The PDK used here is ASAP7 with modified .lib files: the timing, capacitance and power values were changed, while the .lef, .gds and wire RC files are unchanged. All results below are for the modified .lib, and differ from what the original PDK gives.

$ cat src/rtl/pong_vga_pkg.sv
// Shared VGA timing package: default 640x480@60 timing constants, the
// total-period helper and the receiver lock-FSM state encoding. The VGA
// generator uses the same constants, so both ends agree on the frame shape.
package pong_vga_pkg;

   localparam int H_ACTIVE_DEF = 640;
   localparam int H_FP_DEF     = 16;
   localparam int H_SYNC_DEF   = 96;
   localparam int H_BP_DEF     = 48;

   localparam int V_ACTIVE_DEF = 480;
   localparam int V_FP_DEF     = 10;
   localparam int V_SYNC_DEF   = 2;
   localparam int V_BP_DEF     = 33;

   // Sync flops idle high for {hsync, vsync}; colour bits idle low.
   localparam logic [4:0] RX_SYNC_IDLE = 5'b11_000;

   // Receiver lock state.
   typedef enum logic [1:0] {
      ST_HUNT   = 2'd0,
      ST_ALIGN  = 2'd1,
      ST_LOCKED = 2'd2
   } rx_state_t;

   // Full period of one axis: active + front porch + sync + back porch.
   function automatic int timing_total(input int active, input int fp,
                                       input int sync_w, input int bp);
      return active + fp + sync_w + bp;
   endfunction

endpackage

$ cat src/rtl/vga_rx_sync.sv
// Two-flop synchronizer plus one edge register for a bundle of async inputs.
// The upper EDGE_W bits get falling-edge detection; the remaining low bits
// are passed through as data, aligned with the edge pulses. Edge pulses are
// held off until the chain holds real samples, so a reset release never
// produces a false edge from the idle reset value.
module vga_rx_sync #(
   parameter int               WIDTH  = 5,
   parameter int               EDGE_W = 2,
   parameter logic [WIDTH-1:0] IDLE   = '0
) (
   input  logic                      clk,
   input  logic                      rst_n,
   input  logic [WIDTH-1:0]          din,
   output logic [WIDTH-EDGE_W-1:0]   data,
   output logic [EDGE_W-1:0]         fall
);

   logic [WIDTH-1:0] meta_q;
   logic [WIDTH-1:0] sync_q;
   logic [WIDTH-1:0] edge_q;
   logic [2:0]       fill_q;

   // Synchronizer stages, edge register and falling-edge pulse generation.
   always_ff @(posedge clk or negedge rst_n) begin
      if (!rst_n) begin
         meta_q <= IDLE;
         sync_q <= IDLE;
         edge_q <= IDLE;
         fill_q <= '0;
         fall   <= '0;
      end else begin
         // NOTE: non-blocking assignments let every stage sample the previous
         // stage's old value, which is what makes this a shift chain.
         meta_q <= din;
         sync_q <= meta_q;
         edge_q <= sync_q;
         fill_q <= {fill_q[1:0], 1'b1};
         fall   <= fill_q[2] ? (edge_q[WIDTH-1 -: EDGE_W] & ~sync_q[WIDTH-1 -: EDGE_W])
                             : '0;
      end
   end

   assign data = edge_q[WIDTH-EDGE_W-1:0];

endmodule

$ cat src/rtl/vga_sync_receiver.sv
// VGA sync receiver: recovers line/frame timing from hsync/vsync, locks
// after one clean frame, and reports active-area pixels with coordinates.
// Pin-to-output latency is 4 clk (2 sync stages, edge register, output reg).
// Optional feature: define VGA_RX_ERRCNT_EN to add a saturating timing-error
// counter on err_cnt; otherwise err_cnt is tied to 0.
module vga_sync_receiver
   import pong_vga_pkg::*;
#(
   parameter int H_ACTIVE = H_ACTIVE_DEF,
   parameter int H_FP     = H_FP_DEF,
   parameter int H_SYNC   = H_SYNC_DEF,
   parameter int H_BP     = H_BP_DEF,
   parameter int V_ACTIVE = V_ACTIVE_DEF,
   parameter int V_FP     = V_FP_DEF,
   parameter int V_SYNC   = V_SYNC_DEF,
   parameter int V_BP     = V_BP_DEF
) (
   input  logic       clk,
   input  logic       rst_n,
   input  logic       hsync,
   input  logic       vsync,
   input  logic [2:0] rgb,
   output logic       locked,
   output logic       pix_valid,
   output logic [9:0] x_pix,
   output logic [9:0] y_pix,
   output logic [2:0] rgb_out,
   output logic       frame_start,
   output logic       timing_err,
   output logic [7:0] err_cnt
);

   localparam int H_TOTAL = timing_total(H_ACTIVE, H_FP, H_SYNC, H_BP);
   localparam int V_TOTAL = timing_total(V_ACTIVE, V_FP, V_SYNC, V_BP);

   localparam logic [10:0] H_TOTAL_C = 11'(H_TOTAL);
   localparam logic [10:0] V_TOTAL_C = 11'(V_TOTAL);
   localparam logic [9:0]  X_START   = 10'(H_SYNC + H_BP);
   localparam logic [9:0]  X_STOP    = 10'(H_SYNC + H_BP + H_ACTIVE);
   localparam logic [9:0]  Y_START   = 10'(V_SYNC + V_BP);
   localparam logic [9:0]  Y_STOP    = 10'(V_SYNC + V_BP + V_ACTIVE);
   localparam logic [9:0]  CNT_MAX   = 10'd1023;

   // Synchronized stage-3 signals.
   logic [2:0] rgb_s;
   logic [1:0] fall;
   logic       hs_fall;
   logic       vs_fall;

   // State and counters; *_q hold the position of the previous stage-3 sample.
   rx_state_t  state_q, state_d;
   logic [9:0] h_cnt_q, v_cnt_q;
   logic       h_seen_q, v_seen_q;   // a reference edge exists since reset
   logic       err_frame_q;          // a line error occurred this frame

   // Combinational results for the current stage-3 sample.
   logic [9:0] h_cur, v_cur;
   logic       line_err, frame_err, frame_bad;
   logic       pix_d;
   logic [9:0] x_d, y_d;

   vga_rx_sync #(
      .WIDTH  (5),
      .EDGE_W (2),
      .IDLE   (RX_SYNC_IDLE)
   ) u_sync (
      .clk   (clk),
      .rst_n (rst_n),
      .din   ({hsync, vsync, rgb}),
      .data  (rgb_s),
      .fall  (fall)
   );

   assign hs_fall = fall[1];
   assign vs_fall = fall[0];

   // Counter advance, timing checks, FSM next state and pixel-stage values.
   always_comb begin
      // NOTE: every signal assigned here gets a default first, so no path
      // through the block leaves a value held and no latch is inferred.
      h_cur     = '0;
      v_cur     = v_cnt_q;
      line_err  = 1'b0;
      frame_err = 1'b0;
      frame_bad = 1'b0;
      state_d   = state_q;
      pix_d     = 1'b0;
      x_d       = '0;
      y_d       = '0;

      if (!hs_fall) begin
         h_cur = (h_cnt_q == CNT_MAX) ? CNT_MAX : h_cnt_q + 10'd1;
      end

      // A vsync fall restarts the frame even when an hsync fall coincides.
      if (vs_fall) begin
         v_cur = '0;
      end else if (hs_fall) begin
         v_cur = (v_cnt_q == CNT_MAX) ? CNT_MAX : v_cnt_q + 10'd1;
      end

      // Lengths are only judged once a previous reference edge exists.
      line_err  = hs_fall && h_seen_q && (({1'b0, h_cnt_q} + 11'd1) != H_TOTAL_C);
      frame_err = vs_fall && v_seen_q && (({1'b0, v_cnt_q} + 11'd1) != V_TOTAL_C);
      frame_bad = err_frame_q | line_err | frame_err;

      case (state_q)
         ST_HUNT:   if (vs_fall) state_d = ST_ALIGN;
         ST_ALIGN:  if (vs_fall && !frame_bad) state_d = ST_LOCKED;
         ST_LOCKED: if (line_err || frame_err) state_d = ST_HUNT;
         default:   state_d = ST_HUNT;
      endcase

      pix_d = (state_q == ST_LOCKED) &&
              (h_cur >= X_START) && (h_cur < X_STOP) &&
              (v_cur >= Y_START) && (v_cur < Y_STOP);
      if (pix_d) begin
         x_d = h_cur - X_START;
         y_d = v_cur - Y_START;
      end
   end

   // Lock FSM, position counters and per-frame error tracking.
   always_ff @(posedge clk or negedge rst_n) begin
      if (!rst_n) begin
         state_q     <= ST_HUNT;
         h_cnt_q     <= '0;
         v_cnt_q     <= '0;
         h_seen_q    <= 1'b0;
         v_seen_q    <= 1'b0;
         err_frame_q <= 1'b0;
      end else begin
         state_q     <= state_d;
         h_cnt_q     <= h_cur;
         v_cnt_q     <= v_cur;
         h_seen_q    <= h_seen_q | hs_fall;
         v_seen_q    <= v_seen_q | vs_fall;
         err_frame_q <= vs_fall ? 1'b0 : (err_frame_q | line_err);
      end
   end

   // Output register: pixel data, coordinates and event pulses move together.
   always_ff @(posedge clk or negedge rst_n) begin
      if (!rst_n) begin
         pix_valid   <= 1'b0;
         x_pix       <= '0;
         y_pix       <= '0;
         rgb_out     <= '0;
         frame_start <= 1'b0;
         timing_err  <= 1'b0;
      end else begin
         pix_valid   <= pix_d;
         x_pix       <= x_d;
         y_pix       <= y_d;
         rgb_out     <= pix_d ? rgb_s : 3'd0;
         frame_start <= vs_fall;
         timing_err  <= line_err | frame_err;
      end
   end

   assign locked = (state_q == ST_LOCKED);

`ifdef VGA_RX_ERRCNT_EN
   logic [7:0] err_cnt_q;

   // Saturating count of timing_err pulses, cleared only by reset.
   always_ff @(posedge clk or negedge rst_n) begin
      if (!rst_n) begin
         err_cnt_q <= '0;
      end else if (timing_err && (err_cnt_q != 8'hFF)) begin
         err_cnt_q <= err_cnt_q + 8'd1;
      end
   end

   assign err_cnt = err_cnt_q;
`else
   assign err_cnt = '0;
`endif

endmodule

$ cat config.mk
export PLATFORM = asap7
export DESIGN_NAME = vga_sync_receiver
export DESIGN_NICKNAME = d
export VERILOG_FILES = /design/src/rtl/pong_vga_pkg.sv /design/src/rtl/vga_rx_sync.sv /design/src/rtl/vga_sync_receiver.sv
export SDC_FILE = /design/constraint.sdc
export NUM_CORES = 1
export LEC_CHECK = 0
export BC_NLDM_LIB_FILES = /design/modified/asap7sc7p5t_AO_RVT_FF_nldm_211120.lib /design/modified/asap7sc7p5t_INVBUF_RVT_FF_nldm_220122.lib /design/modified/asap7sc7p5t_OA_RVT_FF_nldm_211120.lib /design/modified/asap7sc7p5t_SIMPLE_RVT_FF_nldm_211120.lib /design/modified/asap7sc7p5t_SEQ_RVT_FF_nldm_220123.lib
export BUFFER_PORTS_ARGS = -buffer_cell BUFx4_ASAP7_75t_R
export CORE_ASPECT_RATIO = 1.25
export CORE_UTILIZATION = 35
export CORNER = BC
export CTS_CLUSTER_DIAMETER = 8
export DETAILED_ROUTE_END_ITERATION = 10
export PLACE_DENSITY = 0.56
export RECOVER_POWER = 25
export SYNTH_ARGS = -nofsm -noshare
export SYNTH_HDL_FRONTEND = slang
export SYNTH_SLANG_ARGS = --single-unit
$ cat constraint.sdc
# times in ps, capacitances in fF
create_clock -name clk -period 547 [get_ports clk]
set_input_delay 27.35 -clock clk [delete_from_list [all_inputs] [get_ports clk]]
set_output_delay 27.35 -clock clk [all_outputs]
set_load 0.5 [all_outputs]
$ cat asap7_excerpts/config.mk
# From asap7/config.mk (excerpt)
# The design's config.mk overrides what is set with ?=.
export DONT_USE_CELLS          = *x1p*_ASAP7* *xp*_ASAP7*
export DONT_USE_CELLS          += SDF* ICG*
export IO_PLACER_H             ?= M4
export IO_PLACER_V             ?= M5
export MIN_ROUTING_LAYER       ?= M2
export MIN_CLK_ROUTING_LAYER   ?= M4
export MAX_ROUTING_LAYER       ?= M7
$ cat asap7_excerpts/tech.lef
# From asap7/lef/asap7_tech_1x_201209.lef (excerpt)
LAYER M1
  TYPE ROUTING ;
  DIRECTION VERTICAL ;
  PITCH 0.036 ;
  WIDTH 0.018 ;
END M1
LAYER M2
  TYPE ROUTING ;
  DIRECTION HORIZONTAL ;
  WIDTH 0.018 ;
  PITCH 0.045 0.036 ;
END M2
LAYER M3
  TYPE ROUTING ;
  DIRECTION VERTICAL ;
  PITCH 0.036 ;
  WIDTH 0.018 ;
END M3
LAYER M4
  TYPE ROUTING ;
  DIRECTION HORIZONTAL ;
  PITCH 0.048 ;
  WIDTH 0.024 ;
END M4
LAYER M5
  TYPE ROUTING ;
  DIRECTION VERTICAL ;
  PITCH 0.048 ;
  WIDTH 0.024 ;
END M5
LAYER M6
  TYPE ROUTING ;
  DIRECTION HORIZONTAL ;
  PITCH 0.064 ;
  WIDTH 0.032 ;
END M6
LAYER M7
  TYPE ROUTING ;
  DIRECTION VERTICAL ;
  PITCH 0.064 ;
  WIDTH 0.032 ;
  TYPE ROUTING ;
  DIRECTION VERTICAL ;
END M7
# From asap7/lef/asap7sc7p5t_28_R_1x_220121a.lef (excerpt)
SITE asap7sc7p5t
  CLASS CORE ;
  SIZE 0.054 BY 0.270 ;
END asap7sc7p5t
$ cat asap7_excerpts/setRC.tcl
# From asap7/setRC.tcl (excerpt)
# Resistance in kohm and capacitance in fF, per um of wire. Final timing uses extracted values instead.
set_layer_rc -layer M2 -resistance 4.62311E-02 -capacitance 1.84542E-01
set_layer_rc -layer M3 -resistance 3.63251E-02 -capacitance 1.53955E-01
set_layer_rc -layer M4 -resistance 2.03083E-02 -capacitance 1.89434E-01
set_layer_rc -layer M5 -resistance 1.93005E-02 -capacitance 1.71593E-01
set_layer_rc -layer M6 -resistance 1.18619E-02 -capacitance 1.76146E-01
set_layer_rc -layer M7 -resistance 1.25311E-02 -capacitance 1.47030E-01
set_wire_rc -signal -resistance 3.23151E-02 -capacitance 1.73323E-01
set_wire_rc -clock -resistance 5.13971E-02 -capacitance 1.44549E-01
$ cat asap7_excerpts/modified/cells.lib
/* modified .lib (not the original values) */
/* An excerpt, not the whole library; the values are the modified ones that the flow read. Cells:
   for some kinds of gate, the type with the most instances after synthesis of run 1. It also covers
   part of the worst setup path after layout of run 1. Some of that path's arcs have their delay
   table, with only the index points near the path's slews and loads. Of an arc's conditions, only
   those that set its delay on the path are kept. Further tables are examples, with their first few
   index points only. Units and nominal conditions, the same in each file, are given once.
   Everything else is left out. */
/* /design/modified/asap7sc7p5t_AO_RVT_FF_nldm_211120.lib (modified) */
library (asap7sc7p5t_AO_RVT_FF_nldm_211120) {
  delay_model : table_lookup;
  capacitive_load_unit (1,ff);
  leakage_power_unit : "1pW";
  time_unit : "1ps";
  voltage_unit : "1V";
  nom_voltage : 0.77;
  lu_table_template (delay_template_7x7_x1) {
    variable_1 : input_net_transition;
    variable_2 : total_output_net_capacitance;
  }
  cell (AOI211x1_ASAP7_75t_R) {
    area : 0.17496;
    pin (Y) {
      direction : output;
      function : "(!A1 * !B * !C) + (!A2 * !B * !C)";
      timing () {
        related_pin : "A1";
        timing_sense : negative_unate;
        timing_type : combinational;
        cell_fall (delay_template_7x7_x1) {
          index_1 ("20, 40, 80");
          index_2 ("0.72, 1.44");
          values ( \
            "11.1295, 13.6754", \
            "13.4903, 16.2775", \
            "16.9763, 20.3862" \
          );
        }
      }
    }
    pin (A1) {
      direction : input;
      capacitance : 0.888297;
    }
    pin (A2) {
      direction : input;
      capacitance : 0.96709;
    }
    pin (B) {
      direction : input;
      capacitance : 0.945821;
    }
    pin (C) {
      direction : input;
      capacitance : 1.02789;
    }
  }
  cell (AOI21x1_ASAP7_75t_R) {
    area : 0.11664;
    leakage_power () {
      value : 90.4877;
    }
    pin (Y) {
      direction : output;
      function : "(!A1 * !B) + (!A2 * !B)";
    }
    pin (A1) {
      direction : input;
      capacitance : 1.2026;
    }
    pin (A2) {
      direction : input;
      capacitance : 1.05708;
    }
    pin (B) {
      direction : input;
      capacitance : 1.20437;
    }
  }
  cell (AOI221x1_ASAP7_75t_R) {
    area : 0.20412;
    pin (Y) {
      direction : output;
      function : "(!A1 * !B1 * !C) + (!A1 * !B2 * !C) + (!A2 * !B1 * !C) + (!A2 * !B2 * !C)";
      timing () {
        related_pin : "B1";
        timing_sense : negative_unate;
        timing_type : combinational;
        when : "(A1 * !A2 * B2 * !C)";
        cell_rise (delay_template_7x7_x1) {
          index_1 ("20, 40, 80");
          index_2 ("5.76, 11.52");
          values ( \
            "25.8759, 43.2454", \
            "29.7149, 47.1624", \
            "36.1755, 54.8863" \
          );
        }
      }
    }
    pin (A1) {
      direction : input;
      capacitance : 0.946393;
    }
    pin (A2) {
      direction : input;
      capacitance : 0.901818;
    }
    pin (B1) {
      direction : input;
      capacitance : 0.948716;
    }
    pin (B2) {
      direction : input;
      capacitance : 0.909082;
    }
    pin (C) {
      direction : input;
      capacitance : 0.924741;
    }
  }
}
/* /design/modified/asap7sc7p5t_INVBUF_RVT_FF_nldm_220122.lib (modified) */
library (asap7sc7p5t_INVBUF_RVT_FF_nldm_211120) {
  lu_table_template (delay_template_7x7_x1) {
    variable_1 : input_net_transition;
    variable_2 : total_output_net_capacitance;
  }
  power_lut_template (power_template_7x7_x1) {
    variable_1 : input_transition_time;
    variable_2 : total_output_net_capacitance;
  }
  cell (BUFx2_ASAP7_75t_R) {
    area : 0.0729;
    leakage_power () {
      value : 71.3225;
    }
    pin (Y) {
      direction : output;
      function : "A";
    }
    pin (A) {
      direction : input;
      capacitance : 0.530879;
    }
  }
  cell (BUFx3_ASAP7_75t_R) {
    area : 0.08748;
    pin (Y) {
      direction : output;
      function : "A";
      timing () {
        related_pin : "A";
        timing_sense : positive_unate;
        timing_type : combinational;
        cell_fall (delay_template_7x7_x1) {
          index_1 ("5, 10, 20");
          index_2 ("23.04, 46.08");
          values ( \
            "16.7068, 26.55", \
            "17.5999, 27.4476", \
            "19.3001, 29.1374" \
          );
        }
      }
    }
    pin (A) {
      direction : input;
      capacitance : 0.638032;
    }
  }
  cell (INVx1_ASAP7_75t_R) {
    area : 0.04374;
    leakage_power () {
      value : 21.5267;
    }
    pin (Y) {
      direction : output;
      function : "!A";
      timing () {
        related_pin : "A";
        timing_sense : negative_unate;
        timing_type : combinational;
        cell_rise (delay_template_7x7_x1) {
          index_1 ("5, 10, 20");
          index_2 ("0.72, 1.44");
          values ( \
            "5.0451, 6.96343", \
            "6.48081, 8.59696", \
            "8.51261, 11.3235" \
          );
        }
      }
      internal_power () {
        related_pin : "A";
        rise_power (power_template_7x7_x1) {
          index_1 ("5, 10, 20");
          index_2 ("0.72, 1.44, 2.88");
          values ( \
            "0.101474, 0.104509, 0.106999", \
            "0.0977022, 0.0995287, 0.101377", \
            "0.0990197, 0.0997334, 0.100329" \
          );
        }
      }
    }
    pin (A) {
      direction : input;
      capacitance : 0.758925;
    }
  }
}
/* /design/modified/asap7sc7p5t_OA_RVT_FF_nldm_211120.lib (modified) */
library (asap7sc7p5t_OA_RVT_FF_nldm_211120) {
  lu_table_template (delay_template_7x7_x1) {
    variable_1 : input_net_transition;
    variable_2 : total_output_net_capacitance;
  }
  cell (OAI21x1_ASAP7_75t_R) {
    area : 0.11664;
    leakage_power () {
      value : 54.9448;
    }
    pin (Y) {
      direction : output;
      function : "(!A1 * !A2) + (!B)";
      timing () {
        related_pin : "A1";
        timing_sense : negative_unate;
        timing_type : combinational;
        cell_rise (delay_template_7x7_x1) {
          index_1 ("5, 10");
          index_2 ("0.72, 1.44");
          values ( \
            "4.95567, 6.20103", \
            "5.93419, 7.16001" \
          );
        }
      }
    }
    pin (A1) {
      direction : input;
      capacitance : 1.36313;
    }
    pin (A2) {
      direction : input;
      capacitance : 1.18681;
    }
    pin (B) {
      direction : input;
      capacitance : 1.51678;
    }
  }
}
/* /design/modified/asap7sc7p5t_SIMPLE_RVT_FF_nldm_211120.lib (modified) */
library (asap7sc7p5t_SIMPLE_RVT_FF_nldm_250407) {
  lu_table_template (delay_template_7x7) {
    variable_1 : input_net_transition;
    variable_2 : total_output_net_capacitance;
  }
  power_lut_template (power_template_7x7) {
    variable_1 : input_transition_time;
    variable_2 : total_output_net_capacitance;
  }
  cell (AND2x2_ASAP7_75t_R) {
    area : 0.08748;
    cell_leakage_power : 63.0588;
    leakage_power () {
      value : 63.0588;
    }
    pin (Y) {
      direction : output;
      function : "(A * B)";
      timing () {
        related_pin : "A";
        timing_sense : positive_unate;
        timing_type : combinational;
        cell_rise (delay_template_7x7) {
          index_1 ("5, 10");
          index_2 ("1.44, 2.88");
          values ( \
            "13.3404, 15.6247", \
            "14.2309, 16.513" \
          );
        }
      }
    }
    pin (A) {
      direction : input;
      capacitance : 0.548561;
    }
    pin (B) {
      direction : input;
      capacitance : 0.559701;
    }
  }
  cell (NAND2x1_ASAP7_75t_R) {
    area : 0.08748;
    cell_leakage_power : 48.9253;
    leakage_power () {
      value : 48.9253;
    }
    pin (Y) {
      direction : output;
      function : "(!A) + (!B)";
      timing () {
        related_pin : "A";
        timing_sense : negative_unate;
        timing_type : combinational;
        cell_rise (delay_template_7x7) {
          index_1 ("5, 10");
          index_2 ("0.72, 1.44");
          values ( \
            "4.42032, 5.5616", \
            "5.35457, 6.50267" \
          );
        }
      }
    }
    pin (A) {
      direction : input;
      capacitance : 1.38109;
    }
    pin (B) {
      direction : input;
      capacitance : 1.3831;
    }
  }
  cell (NOR2x1_ASAP7_75t_R) {
    area : 0.08748;
    cell_leakage_power : 42.2031;
    leakage_power () {
      value : 42.2031;
    }
    pin (Y) {
      direction : output;
      function : "(!A * !B)";
      timing () {
        related_pin : "A";
        timing_sense : negative_unate;
        timing_type : combinational;
        cell_rise (delay_template_7x7) {
          index_1 ("5, 10, 20");
          index_2 ("0.72, 1.44");
          values ( \
            "3.70679, 4.73882", \
            "4.37261, 5.43758", \
            "5.2304, 6.50014" \
          );
        }
      }
      internal_power () {
        related_pin : "B";
        rise_power (power_template_7x7) {
          index_1 ("5, 10");
          index_2 ("0.72, 1.44");
          values ( \
            "0.501188, 0.512771", \
            "0.488311, 0.497916" \
          );
        }
      }
    }
    pin (A) {
      direction : input;
      capacitance : 1.24196;
    }
    pin (B) {
      direction : input;
      capacitance : 1.25878;
    }
  }
  cell (OR2x2_ASAP7_75t_R) {
    area : 0.08748;
    cell_leakage_power : 66.2154;
    leakage_power () {
      value : 66.2154;
    }
    pin (Y) {
      direction : output;
      function : "(A) + (B)";
    }
    pin (A) {
      direction : input;
      capacitance : 0.493742;
    }
    pin (B) {
      direction : input;
      capacitance : 0.491956;
    }
  }
  cell (OR3x2_ASAP7_75t_R) {
    area : 0.10206;
    pin (Y) {
      direction : output;
      function : "(A) + (B) + (C)";
      timing () {
        related_pin : "A";
        timing_sense : positive_unate;
        timing_type : combinational;
        cell_fall (delay_template_7x7) {
          index_1 ("40, 80");
          index_2 ("1.44, 2.88, 5.76");
          values ( \
            "32.2855, 35.246, 39.9826", \
            "40.2805, 43.2826, 48.1743" \
          );
        }
      }
    }
    pin (A) {
      direction : input;
      capacitance : 0.562931;
    }
    pin (B) {
      direction : input;
      capacitance : 0.527295;
    }
    pin (C) {
      direction : input;
      capacitance : 0.553331;
    }
  }
  cell (OR4x1_ASAP7_75t_R) {
    area : 0.10206;
    pin (Y) {
      direction : output;
      function : "(A) + (B) + (C) + (D)";
      timing () {
        related_pin : "D";
        timing_sense : positive_unate;
        timing_type : combinational;
        cell_fall (delay_template_7x7) {
          index_1 ("40, 80");
          index_2 ("5.76, 11.52, 23.04");
          values ( \
            "45.8455, 59.9948, 86.9274", \
            "49.6212, 63.9987, 91.0379" \
          );
        }
      }
    }
    pin (A) {
      direction : input;
      capacitance : 0.56496;
    }
    pin (B) {
      direction : input;
      capacitance : 0.527735;
    }
    pin (C) {
      direction : input;
      capacitance : 0.526607;
    }
    pin (D) {
      direction : input;
      capacitance : 0.542181;
    }
  }
  cell (TIEHIx1_ASAP7_75t_R) {
    area : 0.04374;
    cell_leakage_power : 0.56215;
    leakage_power () {
      value : 0.56215;
    }
    pin (H) {
      direction : output;
      function : "1";
    }
  }
  cell (XOR2x2_ASAP7_75t_R) {
    area : 0.16038;
    cell_leakage_power : 159.297;
    leakage_power () {
      value : 159.297;
    }
    pin (Y) {
      direction : output;
      function : "(A * !B) + (!A * B)";
      timing () {
        related_pin : "A";
        timing_sense : non_unate;
        timing_type : combinational;
        cell_rise (delay_template_7x7) {
          index_1 ("5, 10, 20");
          index_2 ("1.44, 2.88, 5.76");
          values ( \
            "22.0626, 24.5318, 28.7351", \
            "23.4641, 25.9372, 30.1397", \
            "25.9014, 28.3766, 32.5817" \
          );
        }
      }
    }
    pin (A) {
      direction : input;
      capacitance : 1.25474;
    }
    pin (B) {
      direction : input;
      capacitance : 1.36299;
    }
  }
}
/* /design/modified/asap7sc7p5t_SEQ_RVT_FF_nldm_220123.lib (modified) */
library (asap7sc7p5t_SEQ_RVT_FF_nldm_220123) {
  lu_table_template (delay_template_7x7) {
    variable_1 : input_net_transition;
    variable_2 : total_output_net_capacitance;
  }
  power_lut_template (passive_power_template_7x1) {
    variable_1 : input_transition_time;
  }
  cell (DFFASRHQNx1_ASAP7_75t_R) {
    area : 0.37908;
    leakage_power () {
      value : 184.951;
    }
    pin (QN) {
      direction : output;
      function : "IQN";
      timing () {
        related_pin : "CLK";
        timing_sense : non_unate;
        timing_type : rising_edge;
        cell_fall (delay_template_7x7) {
          index_1 ("5, 10, 20");
          index_2 ("5.76, 11.52");
          values ( \
            "47.3675, 60.4176", \
            "48.6569, 61.7065", \
            "51.0132, 64.0605" \
          );
        }
      }
    }
    pin (CLK) {
      direction : input;
      capacitance : 0.558499;
      internal_power () {
        when : "(!D * !RESETN * !SETN * !QN)";
        rise_power (passive_power_template_7x1) {
          index_1 ("5, 10");
          values ( \
            "0.210735, 0.207686" \
          );
        }
      }
    }
    pin (D) {
      direction : input;
      capacitance : 0.692006;
    }
    pin (RESETN) {
      direction : input;
      capacitance : 0.891229;
    }
    pin (SETN) {
      direction : input;
      capacitance : 1.29255;
    }
    ff (IQN,IQNN) {
      clear : "!SETN";
      clocked_on : "CLK";
      next_state : "!D";
      preset : "!RESETN";
    }
  }
}
# results with the modified .lib
* Use of the excerpt's cells after synthesis of run 1
Cells by type:
- DFFASRHQNx1 | count 70, total area 26.536 um2
- INVx1 | count 60, total area 2.624 um2
- NOR2x1 | count 26, total area 2.274 um2
- BUFx2 | count 24, total area 1.750 um2
- NAND2x1 | count 14, total area 1.225 um2
- OAI21x1 | count 13, total area 1.516 um2
- AOI21x1 | count 10, total area 1.166 um2
- OR2x2 | count 9, total area 0.787 um2
- AND2x2 | count 8, total area 0.700 um2
- XOR2x2 | count 7, total area 1.123 um2
- BUFx3 | count 6, total area 0.525 um2
- OR4x1 | count 5, total area 0.510 um2
- AOI211x1 | count 4, total area 0.700 um2
- AOI221x1 | count 3, total area 0.612 um2
- OR3x2 | count 1, total area 0.102 um2
- TIEHIx1 | count 1, total area 0.044 um2
- types not in the excerpt (17) | count 68, total area 7.917 um2
- all cells | count 329, total area 50.111 um2

* Cell delays on the worst setup path of the routed design of run 1
Extracted parasitics: loads include the wires, and delays are computed at the effective capacitance, not at the whole load.
Launch: path type reg-to-reg, clock arrival at the launching flip-flop 25.2 ps
Arcs:
- DFFASRHQNx1 | arc CLK to QN, edges rise to fall, wire delay to the input 0.0 ps, input slew 11.2 ps, fanout 9, output load 7.94 fF, arc delay 53.7 ps
- OR4x1 | arc D to Y, edges fall to fall, wire delay to the input 0.4 ps, input slew 44.4 ps, fanout 10, output load 9.28 fF, arc delay 54.2 ps
- OR3x2 | arc A to Y, edges fall to fall, wire delay to the input 1.1 ps, input slew 55.0 ps, fanout 4, output load 5.11 fF, arc delay 41.7 ps
- AOI221x1 | arc B1 to Y, edges fall to rise, wire delay to the input 0.5 ps, input slew 21.3 ps, fanout 7, output load 7.51 fF, arc delay 31.1 ps
- AOI211x1 | arc A1 to Y, edges rise to fall, wire delay to the input 0.3 ps, input slew 65.7 ps, fanout 1, output load 0.65 fF, arc delay 15.4 ps
- OR3x1 | arc A to Y, edges fall to fall, wire delay to the input 0.0 ps, input slew 18.6 ps, fanout 1, output load 0.72 fF, arc delay 21.7 ps
- BUFx3 | arc A to Y, edges fall to fall, wire delay to the input 0.1 ps, input slew 8.5 ps, fanout 23, output load 32.29 fF, arc delay 17.4 ps
- AOI21x1 | arc B to Y, edges fall to rise, wire delay to the input 7.1 ps, input slew 40.7 ps, fanout 1, output load 0.75 fF, arc delay 11.9 ps
End of the path: arrival 281.8 ps, data required time 560.2 ps, slack 278.3 ps

# results with the modified .lib
==> out/metrics.cfg, run 1 <==
[finish]
regArea_um2=26.5
areaGrowthSynthToFinish_pct=17.2
layout-drive-gt1-share=0.234
fillers=732
nets=430
fin_area_um2=58.7
postLayoutCoreUtil=0.417
instances_no_fill=526
multiInputGateArea_um2=17.9
antennaDiodeCount=0
final_common_cell=TIEHIx1
layout_common_cells=TIEHIx1, DFFASRHQNx1, INVx1, BUFx4, NOR2x1

[power]
power_density_mw_per_mm2=5490
p_leak_nw=21.3
peakVddDrop_uv=1690
total_power_mw=0.322

[clocking]
cts-htree-levels=3
cts_tree=done
cts_made_buffers=9
clock_sinks=70
cts_root_buffer=BUFx4
post_cts_resized=0
cts_buffer_depth=2
clkTransAtPathRegs_ps=11
clk_latency_ps=25

[sta]
slew_viol_final=0
setup_tns_ps=0
hold_ws_ps=6.21
fmax_ghz=3.72
final.setup_skew_ps=1.81
setup_viol=0
hold_violations=0
rsz0062_at_grt=no
post-route-period-util=0.491
layout_setup_ws_ps=278
fin_crit_ps=269
tightestPinTransition_ps=155
slew_headroom=0.515

[place]
io_buffers=32
routabilityCongestion=0.556
preCtsSetupSlack_ps=284
hpwl_um=554
dpl_cell_area_um2=56.8
dp_cells=505

[synthesis]
yosysTopAreaCell=DFFASRHQNx1
ys_seq_area_frac=0.530
syn_avg_cell_area_um2=0.152
ys.flop_type=DFFASRHQNx1
yosys-top-cells-area=DFFASRHQNx1, INVx1, NOR2x1, BUFx2, OAI21x1
yosysTopAreaCellShare=0.530
yosysUniqueCellTypes=33
ys_ff_latch=70
ys_warn_count=1
postSynthCellCount=329
synth.cell_area_um2=50.1
synthArstFlopShare=1.00

[routing]
via_per_inst=5.64
drt-initial-drc-count=82
ant_nets=0
wl_per_cell_um=1.49
m3WireLength_um=406
num_vias=2968
wl_m2_um=293
drc_errors=0
dr.pass1.iters=4
routed_wirelength_um=785
wl_m4_um=49

[min_path]
hold_end=u_sync.meta_q[2]$_DFF_PN0_
hold_path_class=input port to flip-flop
min_from=rgb[2]
hold_depth=2

[critical_path]
r2r_setup_slack_ps=278
startpoint_type=flip-flop
crit_required_ps=560
timing.rr.end=x_pix[5]$_DFF_PN0_
r2r_start=v_cnt_q[0]$_DFF_PN0_
path_max_fanout=23
crit_type=flip-flop to flip-flop
cp.arrival_ps=282
rr_worst_depth=7
cp-end-kind=flip-flop

[die]
dieArea_um2=195
die_w_um=12.7
die_h_um=15.4
core_area_um2=141
pin_count=42
rows=49
start_util=0.356

[global_routing]
first_global_vias=2832
grt_pass1_wl_mm=1.32
grt_start_max_net_pins=71
grt_usage=0.0524
grt_overflow=0

[flow_run]
drv_cap=0

[run_status]
status=finished, final reports clean

## critical path, cell delays in order, from the launching register on
cell         delay [ps]
DFFASRHQNx1          54
OR4x1                54
OR3x2                42
AOI221x1             31
AOI211x1             15
OR3x1                22
BUFx3                17
AOI21x1              12
## metal layers
layer | global-route usage | vias up | part of all wire
M1 | - | 1142 | -
M2 | 0.104 | 1666 | 0.37
M3 | 0.108 | 122 | 0.52
M4 | 0.0200 | 38 | 0.062
M5 | 0.0248 | 0 | 0.046
M6 | 0 | 0 | 0
M7 | 0 | - | 0
## synthesized netlist by cell type (8+ instances only)
| master | count |
|---|---|
| INVx1 | 60 |
| BUFx2 | 24 |
| DFFASRHQNx1 | 70 |
| OR3x1 | 8 |
| OAI21x1 | 13 |
| AOI21x1 | 10 |
| AND3x1 | 8 |
| NOR2x1 | 26 |
| NAND2x1 | 14 |
| AO21x1 | 9 |
| OR2x2 | 9 |
| AND2x2 | 8 |
## registers in the layout, summed over array words and instances, names as in the netlist
| signal | cells |
|---|---|
| h_cnt_q | 10 |
| v_cnt_q | 10 |
| x_pix | 10 |
| y_pix | 9 |
| u_sync.edge_q | 5 |
| u_sync.meta_q | 5 |
| u_sync.sync_q | 5 |
| rgb_out | 3 |
| u_sync.fill_q | 3 |
| state_q | 2 |
| u_sync.fall | 2 |
| err_frame_q | 1 |
| frame_start | 1 |
| h_seen_q | 1 |
| pix_valid | 1 |
| timing_err | 1 |
| v_seen_q | 1 |
## cells by family (layout without fill, tap and decap cells)
kind of cell | Yosys count | after routing | synth area share
xor+xnor | 12 | 12 | 0.0384
simple gates | 94 | 94 | 0.176
compound gates | 57 | 57 | 0.142
flops | 70 | 70 | 0.530
other cells | 2 | 80 | 0.00175
buf+inv | 94 | 115 | 0.112
## worst max path at each step
stage	startpoint	to	depth (start not counted)
floorplan	h_cnt_q[4]$_DFF_PN0_	y_pix[6]$_DFF_PN0_	10
global placement	v_cnt_q[0]$_DFF_PN0_	x_pix[7]$_DFF_PN0_	7
detailed placement	v_cnt_q[0]$_DFF_PN0_	x_pix[7]$_DFF_PN0_	7
CTS	v_cnt_q[0]$_DFF_PN0_	x_pix[7]$_DFF_PN0_	7
global route	v_cnt_q[0]$_DFF_PN0_	x_pix[7]$_DFF_PN0_	7
finish	v_cnt_q[0]$_DFF_PN0_	x_pix[5]$_DFF_PN0_	7
## power breakdown
part,internal (mW),switching (mW)
clock network,0.0450,0.0823
logic,0.0328,0.0506
registers,0.0933,0.0183
total,0.171,0.151
## repair_timing
action,4_1_cts,5_1_grt
hold buffers,5,0
hold endpoints to repair,5,0
setup buffers,0,0
endpoints found under the setup margin,0,0
## layout make-up
class                   count  share of cell area
multi-input cells         163               0.305
repair buffers             39              0.0643
clock buffers              10              0.0174
flip-flops and latches     70               0.452
well taps                  98              0.0486
clock inverters             6             0.00918
tie cells                  80              0.0596
inverters                  60              0.0447
No activity file was read; power rests on OpenSTA's default activity.
==> run 2: changes to the inputs <==
--- a/config.mk
+++ b/config.mk
@@ -12,7 +12,7 @@
 export CORNER = BC
 export CTS_CLUSTER_DIAMETER = 8
 export DETAILED_ROUTE_END_ITERATION = 10
-export PLACE_DENSITY = 0.56
+export PLACE_DENSITY = 0.58
 export RECOVER_POWER = 25
 export SYNTH_ARGS = -nofsm -noshare
 export SYNTH_HDL_FRONTEND = slang
==> constraint.sdc (replaced) <==
# times in ps, capacitances in fF
create_clock -name clk -period 243 [get_ports clk]
set_input_delay 12.15 -clock clk [delete_from_list [all_inputs] [get_ports clk]]
set_output_delay 12.15 -clock clk [all_outputs]
set_load 0.5 [all_outputs]
# results with the modified .lib
==> out/metrics.cfg, run 2 (synthesis gave the netlist of run 1 again) <==
[clocking]
cts-htree-levels=3  ; unchanged
clock_sinks=70  ; unchanged
cts_hold_buf=16  ; +11
clk_latency_ps=26  ; about the same
clkTransAtPathRegs_ps=12  ; about the same
post_cts_resized=0  ; unchanged
cts_root_buffer=BUFx4
cts_buffer_depth=2  ; unchanged
postCtsSetupBuffers=0  ; unchanged
cts_made_buffers=9  ; unchanged
cts_tree=done

[power]
peakVddDrop_uv=4280  ; +150%
p_leak_nw=23.7  ; +12%
total_power_mw=0.747  ; +130%
power_density_mw_per_mm2=12100  ; +120%

[finish]
final_common_cell=TIEHIx1
top_regs=h_cnt_q (10), v_cnt_q (10), x_pix (10)
antennaDiodeCount=0  ; unchanged
fin_area_um2=61.6  ; +4.9%
areaGrowthSynthToFinish_pct=22.9
nets=462  ; +7.4%
layout_common_cells=TIEHIx1, DFFASRHQNx1, INVx1, BUFx4, NOR2x1
layout-drive-gt1-share=0.287  ; +0.0533

[sta]
slew_viol_final=0  ; unchanged
tightestPinTransition_ps=163  ; +7.77 ps
rsz0062_at_grt=no
post-route-period-util=0.923  ; +0.431
hold_ws_ps=3.06  ; -3.14 ps
final.setup_skew_ps=2.09  ; +0.279 ps
setup_viol=0  ; unchanged
fin_crit_ps=224  ; -44.5 ps
slew_headroom=0.490  ; -0.0243
hold_violations=0  ; unchanged
fmax_ghz=4.46  ; +20%
setup_tns_ps=0  ; unchanged

[global_routing]
grt_pass1_wl_mm=1.37  ; +4.4%
grt_overflow=0  ; unchanged
grt_start_max_net_pins=71  ; unchanged
first_global_vias=3086  ; +9.0%
grt_usage=0.0540  ; +0.00162

[routing]
wl_per_cell_um=1.48  ; -0.93%
via_per_inst=5.59  ; -1.0%
wl_m4_um=53  ; +8.2%
dr.max_layer_used=M5
ant_nets=0  ; unchanged
routed_wirelength_um=825  ; +5.1%
m3WireLength_um=442  ; +8.9%
drt-initial-drc-count=54  ; -34%
num_vias=3117  ; +5.0%
drc_errors=0  ; unchanged
dr.pass1.iters=4  ; unchanged
wl_m2_um=293  ; unchanged

[die]
dieArea_um2=195  ; unchanged
start_util=0.356  ; unchanged
die_h_um=15.4  ; unchanged
core_area_um2=141  ; unchanged
pin_count=42  ; unchanged
die_w_um=12.7  ; unchanged
rows=49  ; unchanged

[min_path]
hold_path_class=input port to flip-flop

[place]
dpl_cell_area_um2=58.6  ; +3.1%
io_buffers=32  ; unchanged
hpwl_um=585  ; +5.6%
routabilityCongestion=0.540  ; -2.7%

[critical_path]
path_max_fanout=16  ; -30%
crit_type=flip-flop to flip-flop
cp.arrival_ps=237  ; -45 ps
startpoint_type=flip-flop
crit_required_ps=256  ; -304 ps
r2r_setup_slack_ps=19  ; -260 ps
cp-end-kind=flip-flop

[flow_run]
drv_cap=0  ; unchanged

[run_status]
status=finished, final reports clean

run 2: power breakdown:
group          switching [mW]  internal (mW)  total, mW  leakage [nW]
Combinational           0.132         0.0887      0.221          15.5
Clock                   0.195         0.0954      0.291         0.904
Sequential             0.0262          0.210      0.236          7.33
run 2: path summary, 6_finish.rpt:
check,startpoint,endpoint,depth (start not counted)
hold reg to reg,u_sync.sync_q[1]$_DFF_PN0_,u_sync.edge_q[1]$_DFF_PN0_,1
min in group asynchronous,rst_n,y_pix[1]$_DFF_PN0_,3
hold / removal,vsync,u_sync.meta_q[3]$_DFF_PN1_,4
setup reg to reg,v_cnt_q[4]$_DFF_PN0_,x_pix[7]$_DFF_PN0_,8
setup / recovery,v_cnt_q[4]$_DFF_PN0_,x_pix[7]$_DFF_PN0_,8
max in group asynchronous,rst_n,u_sync.edge_q[4]$_DFF_PN1_,3
run 2: critical path, stage by stage, from the launching register on:
cell	delay, ps
DFFASRHQNx1	47
OR4x1	42
OR5x1	39
OAI21x1	7
AOI21x1	12
OA31x2	12
OR3x1	22
BUFx3	16
AOI211x1	11
run 2: area by class of cell:
cell class | count | area [um2]
Clock buffer | 9 | 0.919
Sequential cell | 70 | 26.5
Tie cell | 80 | 3.50
Timing Repair Buffer | 71 | 6.40
Clock inverter | 7 | 0.875
Fill cell | 738 | 79.1
Inverter | 60 | 2.62
Tap cell | 98 | 2.86
Multi-Input combinational cell | 163 | 17.9
run 2: stage by stage:
stage / worst slack [ps] / utilization / cells
3_3_place_gp: 25.4 / 0.416 / 525
2_1_floorplan: 32.4 / - / 407
6_report: 18.8 / 0.438 / 558
5_1_grt: 13.3 / 0.438 / 558
3_5_place_dp: 22.7 / 0.416 / 525
4_1_cts: 20.8 / 0.437 / 557
run 2: layer usage:
layer | vias to the layer above | track usage
M7 | - | 0
M6 | 0 | 0
M5 | 0 | 0.0240
M4 | 38 | 0.0176
M3 | 132 | 0.117
M2 | 1741 | 0.104
M1 | 1206 | -
==> run 3: changes to the inputs <==
--- a/config.mk
+++ b/config.mk
@@ -6,13 +6,13 @@
 export NUM_CORES = 1
 export LEC_CHECK = 0
 export BC_NLDM_LIB_FILES = /design/modified/asap7sc7p5t_AO_RVT_FF_nldm_211120.lib /design/modified/asap7sc7p5t_INVBUF_RVT_FF_nldm_220122.lib /design/modified/asap7sc7p5t_OA_RVT_FF_nldm_211120.lib /design/modified/asap7sc7p5t_SIMPLE_RVT_FF_nldm_211120.lib /design/modified/asap7sc7p5t_SEQ_RVT_FF_nldm_220123.lib
-export BUFFER_PORTS_ARGS = -buffer_cell BUFx4_ASAP7_75t_R
 export CORE_ASPECT_RATIO = 1.25
 export CORE_UTILIZATION = 35
 export CORNER = BC
 export CTS_CLUSTER_DIAMETER = 8
 export DETAILED_ROUTE_END_ITERATION = 10
-export PLACE_DENSITY = 0.58
+export DONT_BUFFER_PORTS = 1
+export PLACE_DENSITY = 0.55
 export RECOVER_POWER = 25
 export SYNTH_ARGS = -nofsm -noshare
 export SYNTH_HDL_FRONTEND = slang
# results with the modified .lib
==> out/metrics.cfg, run 3 (synthesis gave the netlist of run 1 again) <==
[sta]
fmax_ghz=4.43  ; -0.59%
post-route-period-util=0.928  ; +0.00549
final.setup_skew_ps=2.31  ; +0.218 ps
tightestPinTransition_ps=122  ; -41.3 ps
hold_ws_ps=3.58  ; +0.514 ps
fin_crit_ps=226  ; +1.33 ps
setup_tns_ps=0  ; unchanged
rsz0062_at_grt=no
hold_violations=0  ; unchanged
slew_viol_final=0  ; unchanged
slew_headroom=0.619  ; +0.129
setup_viol=0  ; unchanged

[finish]
antennaDiodeCount=0  ; unchanged
top_regs=h_cnt_q (10), v_cnt_q (10), x_pix (10)
regArea_um2=26.5  ; unchanged
nets=442  ; -4.3%
final_common_cell=TIEHIx1
fillers=701  ; -5.0%
layout_common_cells=TIEHIx1, DFFASRHQNx1, INVx1, BUFx2, NOR2x1
multiInputGateArea_um2=17.9  ; unchanged
layout-drive-gt1-share=0.255  ; -0.0324
areaGrowthSynthToFinish_pct=17.7
fin_area_um2=59.0  ; -4.2%

[global_routing]
grt_start_max_net_pins=55  ; -23%
grt_overflow=0  ; unchanged
grt_pass1_wl_mm=1.37  ; -0.36%
grt_usage=0.0560  ; +0.00197
first_global_vias=2843  ; -7.9%

[power]
power_density_mw_per_mm2=12600  ; +4.2%
peakVddDrop_uv=3920  ; -8.4%
total_power_mw=0.746  ; -0.22%
p_leak_nw=21.4  ; -9.7%

[clocking]
postCtsSetupBuffers=0  ; unchanged
cts_tree=done
cts-htree-levels=3  ; unchanged
cts_made_buffers=9  ; unchanged
cts_buffer_depth=2  ; unchanged
cts_root_buffer=BUFx4
clock_sinks=70  ; unchanged
clk_latency_ps=26  ; about the same
clkTransAtPathRegs_ps=11  ; about the same
cts_hold_buf=31  ; +15

[routing]
num_vias=3037  ; -2.6%
routed_wirelength_um=871  ; +5.6%
drc_errors=0  ; unchanged
wl_per_cell_um=1.62  ; +9.5%
dr.pass1.iters=3  ; -1
drt-initial-drc-count=106  ; +96%
ant_nets=0  ; unchanged
via_per_inst=5.64  ; +1.1%

[critical_path]
startpoint_type=flip-flop
cp.arrival_ps=239  ; about the same
r2r_start=h_cnt_q[6]$_DFF_PN0_
worstPathCellList=OR4x2 > OR2x2 > NAND2x1 > AOI221x1 > OR5x1 > OR3x1 > BUFx3 > AOI211x1
crit_type=flip-flop to flip-flop
crit_required_ps=256  ; about the same
timing.rr.end=x_pix[7]$_DFF_PN0_
slowest_stage=DFFASRHQNx1
max_stage_delay_ps=44  ; -3 ps
rr_worst_depth=8  ; unchanged
path_max_fanout=14  ; -2
cp-end-kind=flip-flop
r2r_setup_slack_ps=17  ; about the same
startpoint=h_cnt_q[6]$_DFF_PN0_
endpoint=x_pix[7]$_DFF_PN0_

[place]
routabilityCongestion=0.543  ; +0.41%
io_buffers=0  ; -100%
dpl_cell_area_um2=55.1  ; -6.0%
hpwl_um=587  ; +0.36%

[die]
rows=49  ; unchanged
die_w_um=12.7  ; unchanged
die_h_um=15.4  ; unchanged
start_util=0.356  ; unchanged
core_area_um2=141  ; unchanged
pin_count=42  ; unchanged
dieArea_um2=195  ; unchanged

[run_status]
status=finished, final reports clean

[flow_run]
drv_cap=0  ; unchanged

[min_path]
hold_path_class=input port to async pin

[run 3: cell types whose count changed in the layout (fill, tap and decap cells not counted), sizes merged]
cell     before  now
BUF          80   61
CKINVDC       1    0
[run 3: critical path, delay by kind of cell (launching register included)]
family                 cells  cell delay [ps]
buffers and inverters      1               15
AOI/OAI and AO/OA          2               18
DFF                        1               44
and+or+nand+nor            5              132
[run 3: per-layer routing]
metal	vias to the layer above	track usage	wire length, um
M1	1166	-	-
M2	1734	0.106	310
M3	99	0.123	479
M4	38	0.0188	46
M5	0	0.0242	35
M6	0	0	0
M7	-	0	0
[run 3: layout make-up]
class                           count  share of cell area
Multi-Input combinational cell    163               0.303
Tie cell                           80              0.0593
Sequential cell                    70               0.450
Timing Repair Buffer               51              0.0677
Inverter                           60              0.0445
Clock buffer                       10              0.0180
Clock inverter                      6             0.00890
Tap cell                           98              0.0484
[run 3: stage by stage]
stage / util / worst slack [ps] / cells
after floorplan: - / 32.4 / 407
after global placement: 0.391 / 22.4 / 490
after detailed placement: 0.391 / 20.0 / 490
after CTS: 0.419 / 17.6 / 537
after global routing: 0.419 / 7.89 / 538
final: 0.419 / 17.5 / 538
[run 3: worst min path at each step]
stage | from | endpoint | slack (ps) | depth (start not counted)
floorplan | rst_n | u_sync.edge_q[3]$_DFF_PN1_ | -10 | 0
global placement | rgb[1] | u_sync.meta_q[1]$_DFF_PN0_ | 4 | 0
detailed placement | rst_n | u_sync.sync_q[1]$_DFF_PN0_ | 4 | 0
CTS | rgb[0] | u_sync.meta_q[0]$_DFF_PN0_ | 0.2 | 4
global route | rst_n | x_pix[0]$_DFF_PN0_ | 3 | 5
finish | rst_n | x_pix[1]$_DFF_PN0_ | 4 | 5
[run 3: power breakdown]
group	switching (mW)	internal [mW]	total, mW
Clock	0.185	0.105	0.290
Sequential	0.0267	0.210	0.237
Combinational	0.133	0.0868	0.220
Total	0.344	0.402	0.746
